==> src/rtl/nzcv_flag_pipe_pkg.sv <==
// Shared processor package: flag bit indices, flag-slot record and helpers
// used by the NZCV flag pipeline and its slot registers.
package nzcv_flag_pipe_pkg;

  // Width of every flag vector
  localparam int FLAG_W = 4;

  // Flag bit positions inside a {N,Z,C,V} vector
  localparam int N_BIT = 3;
  localparam int Z_BIT = 2;
  localparam int C_BIT = 1;
  localparam int V_BIT = 0;

  // One pipeline slot: occupancy, S-bit and the flag payload
  typedef struct packed {
    logic              valid;
    logic              set;
    logic [FLAG_W-1:0] nzcv;
  } flag_slot_t;

  // All-zero slot, used for reset and squash
  localparam flag_slot_t FLAG_SLOT_EMPTY = '{valid: 1'b0, set: 1'b0, nzcv: 4'b0000};

  // A slot only matters for commit/forwarding when it is occupied and flag-setting
  function automatic logic slot_live(input flag_slot_t slot);
    return slot.valid & slot.set;
  endfunction

  // Assemble a flag vector from individual flags in the fixed bit order
  function automatic logic [FLAG_W-1:0] pack_nzcv(input logic n, input logic z,
                                                  input logic c, input logic v);
    logic [FLAG_W-1:0] vec;
    vec        = 4'b0000;
    vec[N_BIT] = n;
    vec[Z_BIT] = z;
    vec[C_BIT] = c;
    vec[V_BIT] = v;
    return vec;
  endfunction

endpackage

==> src/rtl/nzcv_flag_pipe_flag_slot.sv <==
// flag_slot: one registered pipeline slot (valid/set/nzcv) with clear, load
// and hold controls. Clear has priority over load.
module flag_slot
  import nzcv_flag_pipe_pkg::*;
(
  input  logic       clk,
  input  logic       reset,
  input  logic       clear_i,
  input  logic       load_i,
  input  flag_slot_t slot_i,
  output flag_slot_t slot_o
);

  flag_slot_t slot_q;
  flag_slot_t slot_d;

  // Next-state selection: squash, capture new entry, or hold
  always_comb begin
    slot_d = slot_q;
    if (clear_i) begin
      slot_d = FLAG_SLOT_EMPTY;
    end else if (load_i) begin
      slot_d = slot_i;
    end else begin
      slot_d = slot_q;
    end
  end

  // Slot register, asynchronously emptied by reset
  always_ff @(posedge clk or posedge reset) begin
    if (reset) begin
      slot_q <= FLAG_SLOT_EMPTY;
    end else begin
      slot_q <= slot_d;
    end
  end

  assign slot_o = slot_q;

endmodule

==> src/rtl/nzcv_flag_pipe.sv <==
// nzcv_flag_pipe: carries ALU condition flags from EX through MEM and WB
// slots, commits them to the architectural NZCV register at WB, and offers
// an optionally forwarded flag view to the condition evaluator.
module nzcv_flag_pipe
  import nzcv_flag_pipe_pkg::*;
#(
  parameter int          FWD_EN     = 1,
  parameter logic [3:0]  RESET_NZCV = 4'b0000
) (
  input  logic       clk,
  input  logic       reset,
  input  logic       ex_valid,
  input  logic       ex_set_flags,
  input  logic       alu_negative,
  input  logic       alu_zero,
  input  logic       alu_carry,
  input  logic       alu_overflow,
  input  logic       stall,
  input  logic       flush,
  output logic       negative,
  output logic       zero,
  output logic       carry,
  output logic       overflow,
  output logic [3:0] arch_nzcv,
  output logic       flags_pending
);

  flag_slot_t  ex_slot_s;
  flag_slot_t  mem_q;
  flag_slot_t  wb_q;
  logic        advance_s;
  logic        commit_s;
  logic [3:0]  arch_nzcv_q;
  logic [3:0]  arch_nzcv_d;
  logic [3:0]  view_s;

  // Package the EX-stage ALU results into a slot record
  always_comb begin
    ex_slot_s       = FLAG_SLOT_EMPTY;
    ex_slot_s.valid = ex_valid;
    ex_slot_s.set   = ex_set_flags;
    ex_slot_s.nzcv  = pack_nzcv(alu_negative, alu_zero, alu_carry, alu_overflow);
  end

  // Pipeline control: flush beats stall, and a flush still lets WB commit
  always_comb begin
    advance_s = 1'b0;
    commit_s  = 1'b0;
    if (flush) begin
      advance_s = 1'b0;
      commit_s  = slot_live(wb_q);
    end else if (stall) begin
      advance_s = 1'b0;
      commit_s  = 1'b0;
    end else begin
      advance_s = 1'b1;
      commit_s  = slot_live(wb_q);
    end
  end

  flag_slot u_mem_slot (
    .clk     (clk),
    .reset   (reset),
    .clear_i (flush),
    .load_i  (advance_s),
    .slot_i  (ex_slot_s),
    .slot_o  (mem_q)
  );

  // The squashed MEM entry is not promoted: clearing WB on flush drops it
  flag_slot u_wb_slot (
    .clk     (clk),
    .reset   (reset),
    .clear_i (flush),
    .load_i  (advance_s),
    .slot_i  (mem_q),
    .slot_o  (wb_q)
  );

  // Architectural flag next-state: take WB payload on commit, else hold
  always_comb begin
    arch_nzcv_d = arch_nzcv_q;
    if (commit_s) begin
      arch_nzcv_d = wb_q.nzcv;
    end else begin
      arch_nzcv_d = arch_nzcv_q;
    end
  end

  // Architectural flag register, loaded with the reset value asynchronously
  always_ff @(posedge clk or posedge reset) begin
    if (reset) begin
      arch_nzcv_q <= RESET_NZCV;
    end else begin
      arch_nzcv_q <= arch_nzcv_d;
    end
  end

  generate
    if (FWD_EN != 0) begin : g_fwd
      // Forwarding mux: youngest live in-flight flags win over older ones
      always_comb begin
        view_s = arch_nzcv_q;
        if (slot_live(mem_q)) begin
          view_s = mem_q.nzcv;
        end else if (slot_live(wb_q)) begin
          view_s = wb_q.nzcv;
        end else begin
          view_s = arch_nzcv_q;
        end
      end
    end else begin : g_arch
      assign view_s = arch_nzcv_q;
    end
  endgenerate

  assign negative      = view_s[N_BIT];
  assign zero          = view_s[Z_BIT];
  assign carry         = view_s[C_BIT];
  assign overflow      = view_s[V_BIT];
  assign arch_nzcv     = arch_nzcv_q;
  assign flags_pending = slot_live(mem_q) | slot_live(wb_q);

endmodule

==> config.mk <==
export PLATFORM = ihp-sg13g2
export DESIGN_NAME = nzcv_flag_pipe
export DESIGN_NICKNAME = d
export VERILOG_FILES = /design/src/rtl/nzcv_flag_pipe_pkg.sv /design/src/rtl/nzcv_flag_pipe_flag_slot.sv /design/src/rtl/nzcv_flag_pipe.sv
export SDC_FILE = /design/constraint.sdc
export NUM_CORES = 1
export LEC_CHECK = 0
export BUFFER_PORTS_ARGS = -buffer_cell sg13g2_buf_2
export CELL_PAD_IN_SITES_DETAIL_PLACEMENT = 1
export CELL_PAD_IN_SITES_GLOBAL_PLACEMENT = 2
export CORE_AREA = 24 24 87 90
export DETAILED_ROUTE_END_ITERATION = 6
export DIE_AREA = 0 0 111 114
export PLACE_DENSITY_LB_ADDON = 0.1
export SLEW_MARGIN = 0
export SYNTH_ARGS = -nofsm -noshare
export SYNTH_HDL_FRONTEND = slang
export SYNTH_SLANG_ARGS = --single-unit
export TNS_END_PERCENT = 1
==> constraint.sdc <==
create_clock -name clk -period 2.2 [get_ports clk]
set_input_delay 0 -clock clk [delete_from_list [all_inputs] [get_ports clk]]
set_output_delay 0 -clock clk [all_outputs]
set_load 0.1 [all_outputs]
==> metrics, run 1 <==
XOR/XNOR share of the synthesized area 0%; Die Height 114 µm; Leak 129 nW; DR WL/cell 24.5 µm; #FFs+latches synth 16; area of the multi-input gates 562 µm²; max-fanout violation count 0; Yosys Warn Count 1; nets 118; Top FF cell, synth dfrbpq_1; sequential fraction of the synthesis area 56.8%; Post-Syn Area 1380 µm²; Antenna diodes 0; clock latency on the worst-skew pair 0.18 ns; largest fanout on the critical path 6; Setup-failing EPs final 0; vias in the first global route 663; Antenna Violating Nets Remaining 0; share of cells above drive strength 1 23.6%; clock skew 0.00343 ns; Place WS 1.39 ns; Slew @ Worst Pin 0.216 ns; IO Count 19; die area 12,700 µm²; die width 111 µm; top-count cell post-synth dfrbpq_1; wirelength, routed 2600 µm; Reg area 784 µm²; final worst path period share 45.2%; busiest layer in global routing Metal2; GRT Metal4 Usage 0%; Data arrival, critical path 1.00 ns; Site Rows 16; Synth Instances 73; total clock sinks 16; RePlAce Congestion 0.482; Bufs on Longest Clock Path 2; Yosys cell types 9; Metal2 usage 7.44%; Metal4 WL 2 µm; fin. max-slew vios 0; drt via density 5.67; Buffers on Ports 18; Avg Inst Size Synth 18.9 µm²; Worst path most repeated cell mux2_1; Pre-antenna DRT Iters 2; post-synth top area cell dfrbpq_1; clk root buf buf_2; setup_tns 0 ns; Metal3 GRT Util 5.71%; status finished, final reports clean; Hold Violations, Final 0; Max VDD drop 1.54 mV; fin crit period 0.995 ns; post-synthesis mux area share 15.8%; synth cell count leaders 16 x dfrbpq_1, 14 x nand2_1, 12 x a21oi_1, 12 x mux2_1, 12 x nand2b_1; post-synthesis compound-gate area fraction 8.95%; max frequency 1.01 GHz; Setup Fix Bufs, Post-CTS 0; largest net degree at the start of global routing 9; CTS tree built; vias 601; total CTS buffers 5; post-DP HPWL 2030 µm; Post-CTS Resized 0; Yosys top cell area share 56.8%; post-synthesis simple-gate area fraction 16.1%; Overflow after GRT 0; endpoint class of the critical path output pin; CP Cell Sequence nand2_2, mux2_1, mux2_1, buf_2; Global Route Usage Sum 3.24%; Tightest Hold Check Type in2reg; Core ar. 3800 µm²; synth-to-layout area growth 25.0%; setup slack after layout 1.20 ns; largest family of logic cells by synthesized area simple AND/OR/NAND/NOR gates; CP max stage delay 0.21 ns; Reg2Reg Setup Slack 1.40 ns; Synth area leaders dfrbpq_1 57%, mux2_1 16%, a21oi_1 7.9%, nand2b_1 7.9%, nand2_1 7.4%; Req. time, crit path 2.20 ns; Metal3 WL 1250 µm; first-pass GRT wire length 4140 µm; CTS clk-pin slew, worst paths 0.05 ns; unrepaired setup endpoints after global routing false; DRC 0; TAP cells 0; CP startpoint kind register; CTS H-tree depth 2; Slew headroom 91.4%; initial antenna violation count 0; Crit Path Class reg2out; PD cells 322 nW/µm²; syn_nets 83; post-route Metal2 wirelength 1340 µm; DRT iter0 DRCs 40; Fill cells 265; Max-Cap Viols 0; Slowest-stage cell, CP buf_2; Initial Util 36.3%
-- worst paths after layout --
kind                                     start              endpoint  depth (start not counted)
setup reg to reg           u_wb_slot.slot_o[4]          arch_nzcv[0]                          3
max in group asynchronous                reset          arch_nzcv[3]                          3
hold / removal                           stall   u_wb_slot.slot_o[2]                          3
min in group asynchronous                reset  u_mem_slot.slot_o[4]                          2
setup / recovery           u_wb_slot.slot_o[4]              negative                          4
hold reg to reg            u_wb_slot.slot_o[2]   u_wb_slot.slot_o[2]                          2
-- final cells by class --
type	count	share of cell area (%)
clock buffers	5	2.63
inverters	2	0.632
multi-input cells	52	32.6
flip-flops and latches	16	45.5
repair buffers	31	18.6
-- worst max-delay path: cells and delay by family, from the launching register on --
| family | cells | cell delay (ns) |
|---|---|---|
| simple gates | 1 | 0.14 |
| buf+inv | 1 | 0.21 |
| flops | 1 | 0.20 |
| mux | 2 | 0.26 |
-- timing repair --
item | in CTS | in global routing
endpoints found under the hold margin | 8 | 0
endpoints found under the setup margin | 0 | 0
hold buffers | 7 | 0
-- cell usage in the layout (no fill, tap or decap), drive strengths merged --
master,instances
buf,29
dfrbpq,16
nand2,15
a21oi,13
mux2,12
nand2b,12
dlygate4sd3,7
inv,2
-- per-stage QoR --
step           cell area (µm²)  std cells  utilization (%)  hold WS, ns  power, mW
2_1_floorplan             1380         73                -       0.0527      0.434
3_3_place_gp              1560         94             41.1        0.177      0.448
3_5_place_dp              1560         94             41.1        0.182      0.449
4_1_cts                   1720        106             45.3       0.0266      0.561
5_1_grt                   1720        106             45.3       0.0132      0.578
6_report                  1720        106             45.3       0.0292      0.556
-- power by group --
| group | internal, mW | switching (mW) | total [mW] |
|---|---|---|---|
| Sequential | 0.403 | 0.00394 | 0.407 |
| Combinational | 0.0210 | 0.0222 | 0.0431 |
| Clock | 0.0448 | 0.0606 | 0.106 |
-- state kept, by name, summed over array words and instances (netlist names) --
signal,cells
arch_nzcv,4
u_mem_slot.slot_o,6
u_wb_slot.slot_o,6
-- cell families after synthesis --
logic type,count (synthesis)
AOI/OAI and AO/OA,13
buffers and inverters,5
DFF,16
muxes,12
and+or+nand+nor,27
-- layer usage --
layer	vias to the layer above	part of all wire, %
Metal2	278	52
Metal5	-	0
Metal1	321	-
Metal4	0	0.077
Metal3	2	48
(Power assumes the default switching activity.)
==> inputs of run 2 (changes only) <==
Settings changed: CORE_AREA 24 24 87 90 to unset, CORE_MARGIN set to 24, CORE_UTILIZATION set to 32, DIE_AREA 0 0 111 114 to unset.
Clock period 2.2 ns to 0.9 ns, I/O delays scaled along.
==> metrics, run 2 (synthesized netlist as in run 1, its figures left out) <==
status complete, but fails checks; failing checks negative setup slack; nets 122 (+3.4%); DRC 0 (unchanged); total clock sinks 16 (unchanged); Antenna Violating Nets Remaining 0 (unchanged); final worst path period share 101%; DR WL/cell 25.6 µm (+4.5%); vias 604 (+0.50%); max frequency 1.10 GHz; Metal4 WL 1 µm (-50%); setup slack after layout -0.00542 ns (-1.21 ns); Pre-antenna DRT Iters 4 (+2); Data arrival, critical path 0.91 ns (-0.09 ns); Buffers on Ports 18 (unchanged); Site Rows 16 (unchanged); share of cells above drive strength 1 25.5% (+1.9 points); max-fanout violation count 0 (unchanged); fin crit period 0.905 ns; wirelength, routed 2820 µm (+8.4%); Reg area 786 µm² (+0.23%); Crit Path Class reg2out; die width 114 µm (+2.4%); commonest cells after routing, fill and taps aside 19 x buf_2, 15 x dfrbpq_1, 14 x nand2_1; post-DP HPWL 2080 µm (+2.4%); Initial Util 34.9% (-1.3 points); Slew headroom 90.7% (-0.71 points); Final Util 46.1% (+0.82 points); Critical R2R Launch u_wb_slot.slot_o[4]; cells on worst reg2reg path 4 (+1); RePlAce Congestion 0.461 (-4.4%); post-route Metal2 wirelength 1520 µm (+13%); DRT iter0 DRCs 19 (-53%); Slew @ Worst Pin 0.234 ns (+0.0178 ns); fin. max-slew vios 0 (unchanged); RR Endpoint arch_nzcv[2]; PD cells 752 nW/µm² (+130%); clk root buf buf_2; total CTS buffers 5 (unchanged); Fill cells 274 (+3.4%); Core ar. 3950 µm² (+3.8%); die area 12,900 µm² (+2.1%); CP startpoint kind register; Max VDD drop 4.23 mV (+170%); IO Count 19 (unchanged); CTS clk-pin slew, worst paths 0.05 ns (about the same); CTS H-tree depth 2 (unchanged); TAP cells 0 (unchanged); Die Height 114 µm (-0.31%); synth-to-layout area growth 32.1%; Max-Cap Viols 0 (unchanged); Req. time, crit path 0.90 ns (-1.30 ns); first-pass GRT wire length 4390 µm (+6.1%); largest net degree at the start of global routing 9 (unchanged); design area 1820 µm² (+5.7%); Antenna diodes 0 (unchanged); most common cell after layout, fill and taps aside buf_2; CTS tree built; Place WS 0.101 ns (-1.29 ns); area of the multi-input gates 564 µm² (+0.32%); clock latency on the worst-skew pair 0.19 ns (about the same); drt via density 5.49 (-3.2%); placed cell area 1570 µm² (+0.70%); Hold Violations, Final 0 (unchanged); Setup-failing EPs final 4 (+4); CP Launch Point u_wb_slot.slot_o[4]; Bufs on Longest Clock Path 2 (unchanged); Metal3 WL 1300 µm (+3.4%); Leak 136 nW (+4.9%); unrepaired setup endpoints after global routing true; clock skew 0.00571 ns (+0.00228 ns); total power 1.37 mW (+150%); initial antenna violation count 0 (unchanged); vias in the first global route 673 (+1.5%); endpoint class of the critical path output pin; Overflow after GRT 0 (unchanged); largest fanout on the critical path 6 (unchanged); Global Route Usage Sum 3.42% (+0.18 points); Tightest Hold Check Type in2async; Reg2Reg Setup Slack 0.05 ns (-1.35 ns)
==> run 2: worst max-delay path by stage <==
stage	to	slack (ns)
2_1_floorplan	negative	-0.1
3_3_place_gp	carry	0.11
3_5_place_dp	carry	0.10
4_1_cts	overflow	-0.03
5_1_grt	overflow	-0.08
6_report	overflow	-0.005
==> run 2: critical path, stage by stage (launching register included) <==
cell and delay, ns:
dfrbpq_2 0.20, nand2_2 0.11, mux2_1 0.16, mux2_1 0.13, buf_8 0.11
==> run 2: final cells by class <==
type / count / area share [%]
Multi-Input combinational cell: 52 / 31.0
Timing Repair Buffer: 35 / 22.8
Inverter: 2 / 0.598
Sequential cell: 16 / 43.1
Clock buffer: 5 / 2.49
==> run 2: what timing repair did <==
action	CTS	global route
pin swaps	1	1
hold buffers	7	0
endpoints found under the setup margin	4	5
resized for setup	9	1
setup buffers	2	1
hold endpoints to repair	7	0
==> run 2: metal layers <==
| metal | up-vias | GRT usage [%] | part of all wire [%] |
|---|---|---|---|
| Metal2 | 269 | 8.06 | 54 |
| Metal5 | - | 0 | 0 |
| Metal3 | 2 | 5.86 | 46 |
| Metal1 | 333 | - | - |
| Metal4 | 0 | 0 | 0.036 |
==> run 2: stage by stage <==
step                      hold WS [ns]  std cells  TNS [ns]
after floorplan                 0.0527         73    -0.291
after global placement           0.176         95         0
after detailed placement         0.180         95         0
after CTS                       0.0294        109    -0.109
after global routing            0.0191        110    -0.280
final                           0.0323        110   -0.0137
==> run 2: report_power, final <==
part | switching, mW | internal, mW | total, mW
clock | 0.154 | 0.110 | 0.264
sequential | 0.0106 | 0.985 | 0.996
combinational | 0.0552 | 0.0553 | 0.111
total | 0.220 | 1.15 | 1.37
==> inputs of run 3 (changes only) <==
Settings changed: ABC_AREA set to 1, CORE_UTILIZATION 32 to 30.
==> metrics, run 3 <==
status finished, final reports clean; Slew @ Worst Pin 0.250 ns (+0.0159 ns); Core ar. 4410 µm² (+12%); vias in the first global route 780 (+16%); Gate power share 10.0% (+1.9 points); Reg2Reg Setup Slack 0.12 ns (+0.07 ns); wirelength, routed 3150 µm (+12%); final worst path period share 89.7% (-11 points); initial antenna violation count 0 (unchanged); clock skew 0.00239 ns (-0.00333 ns); DRT iter0 DRCs 32 (+13); Die Height 117 µm (+2.8%); Buffers on Ports 18 (unchanged); Slew headroom 90.0% (-0.63 points); IO Count 19 (unchanged); Initial Util 32.2% (-2.7 points); setup_tns 0 ns (+0.0137 ns); most common cell after layout, fill and taps aside nand3_1; RePlAce Congestion 0.479 (+3.8%); Overflow after GRT 0 (unchanged); CTS clk-pin slew, worst paths 0.05 ns (about the same); Post-Syn Area 1420 µm² (+3.0%); cells on worst reg2reg path 5 (+1); internal power 1.16 mW (+0.90%); Synth Instances 97 (+33%); CP max stage delay 0.22 ns (+0.02 ns); Data arrival, critical path 0.81 ns (-0.10 ns); share of cells above drive strength 1 27.8% (+2.4 points); commonest cells after routing, fill and taps aside 20 x nand3_1, 19 x inv_1, 19 x buf_2; max frequency 1.24 GHz (+12%); clock latency on the worst-skew pair 0.19 ns (about the same); DR WL/cell 23.7 µm (-7.5%); Antenna diodes 0 (unchanged); Antenna Violating Nets Remaining 0 (unchanged); CTS tree built; top-count cell post-synth nand3_1; die width 117 µm (+2.8%); CTS H-tree depth 2 (unchanged); sequential fraction of the synthesis area 55.2% (-1.7 points); Fill cells 327 (+19%); Req. time, crit path 0.90 ns (about the same); CP Launch Point u_wb_slot.slot_o[4]; Bufs on Longest Clock Path 2 (unchanged); Crit Path Class reg2out; Yosys Warn Count 1 (unchanged); CP startpoint kind register; PD cells 747 nW/µm² (-0.71%); largest net degree at the start of global routing 9 (unchanged); final std cells w/o fill 133 (+21%); vias 692 (+15%); Critical R2R Launch u_wb_slot.slot_o[4]; total clock sinks 16 (unchanged); Site Rows 17 (+1); Setup crit end zero; placed insts 119 (+25%); design area 1890 µm² (+3.6%); fin. max-slew vios 0 (unchanged); Yosys top cell area share 55.2% (-1.7 points); first-pass GRT wire length 4950 µm (+13%); nets 145 (+19%); Clk network pwr share 18.7% (-0.5 points); placed cell area 1630 µm² (+3.5%); total CTS buffers 5 (unchanged); NetSw 0.248 mW (+13%); synth cell count leaders 20 x nand3_1, 19 x inv_1, 18 x nand2_1; Synth area leaders dfrbpq_1 55%, nand3_1 13%, o21ai_1 10%, nand2_1 9.2%, inv_1 7.3%; Max-Cap Viols 0 (unchanged); die area 13,600 µm² (+5.7%); drt via density 5.20 (-5.2%); unrepaired setup endpoints after global routing true; Worst Hold Slack 0.0393 ns (+0.00705 ns); Slowest-stage cell, CP dfrbpq_2; Global Route Usage Sum 3.33% (-0.090 points); Avg Inst Size Synth 14.6 µm² (-22%); fin crit period 0.807 ns (-0.0980 ns); largest fanout on the critical path 6 (unchanged); Hold Violations, Final 0 (unchanged); RR Endpoint arch_nzcv[2]; post-synth top area cell dfrbpq_1; Top FF cell, synth dfrbpq_1; Reg power frac 71.3% (-1.4 points); switching share of power 17.6% (+1.6 points); Max VDD drop 5.34 mV (+26%); max-fanout violation count 0 (unchanged); Pre-antenna DRT Iters 3 (-1); Tightest Hold Check Type in2reg; DRC 0 (unchanged); CP Cell Sequence nand2_2, nand2_1, nand3_1, nand2_1, buf_8; clk root buf buf_2; Worst path most repeated cell nand2_1; post-DP HPWL 2430 µm (+17%); Leak 156 nW (+15%); Setup-failing EPs final 0 (-4); TAP cells 0 (unchanged); Yosys cell types 10 (+1); #FFs+latches synth 16 (unchanged); endpoint class of the critical path output pin; synth-to-layout area growth 32.8%; syn_nets 107 (+29%)
## run 3: power by group through the flow
stage | Combinational, mW | Sequential, mW | Clock [mW]
finish | 0.141 | 1.00 | 0.263
global route | 0.154 | 1.00 | 0.303
CTS | 0.135 | 1.00 | 0.270
detailed placement | 0.116 | 1.02 | 0
global placement | 0.114 | 1.01 | 0
floorplan | 0.0630 | 1.03 | 0
## run 3: through the flow
step | utilization, % | total power [mW] | setup slack (ns)
after floorplan | - | 1.09 | -0.112
after global placement | 36.9 | 1.13 | 0.154
after detailed placement | 36.9 | 1.13 | 0.144
after CTS | 40.7 | 1.41 | 0.000223
after global routing | 42.8 | 1.46 | -0.0117
final | 42.8 | 1.41 | 0.0926
## run 3: cell families (layout without fill, tap and decap cells)
kind of cell,after synthesis,after routing,share of synthesized area (%)
buf+inv,24,60,10.3
flops,16,16,55.2
compound gates,16,16,10.2
simple gates,41,41,24.3
## run 3: layout make-up
cell class / instances / area [µm²] / area share (%)
Multi-Input combinational cell: 57 / 497 / 26.3
Clock buffer: 5 / 45.4 / 2.40
Inverter: 21 / 122 / 6.44
Sequential cell: 16 / 791 / 41.9
Timing Repair Buffer: 34 / 432 / 22.9
## run 3: worst min-delay path by stage
stage / to / slack, ns / depth (start not counted) / startpoint
final: u_wb_slot.slot_o[4] / 0.04 / 4 / flush
after global routing: u_wb_slot.slot_o[1] / 0.03 / 4 / flush
after CTS: u_wb_slot.slot_o[4] / 0.03 / 4 / flush
after detailed placement: u_mem_slot.slot_o[2] / 0.18 / 3 / alu_zero
after global placement: u_mem_slot.slot_o[4] / 0.17 / 3 / ex_set_flags
after floorplan: u_mem_slot.slot_o[0] / 0.11 / 2 / alu_overflow
## run 3: repair_timing
action,CTS,global route
setup buffers,0,3
hold buffers,6,0
gates resized for setup,5,12
hold endpoints to repair,6,0
gates cloned,0,0
endpoints found under the setup margin,4,5
pin swaps,0,2
## run 3: routing by layer
| metal | track usage (%) | vias up | routed length [µm] |
|---|---|---|---|
| Metal5 | 0 | - | 0 |
| Metal4 | 0 | 0 | 15 |
| Metal3 | 5.05 | 3 | 1310 |
| Metal2 | 8.70 | 296 | 1830 |
| Metal1 | - | 393 | - |
## run 3: worst max-delay path, delay by kind of cell, from the launching register on
family,cells,cell delay (ns)
DFF,1,0.22
and+or+nand+nor,4,0.30
buffers and inverters,1,0.11
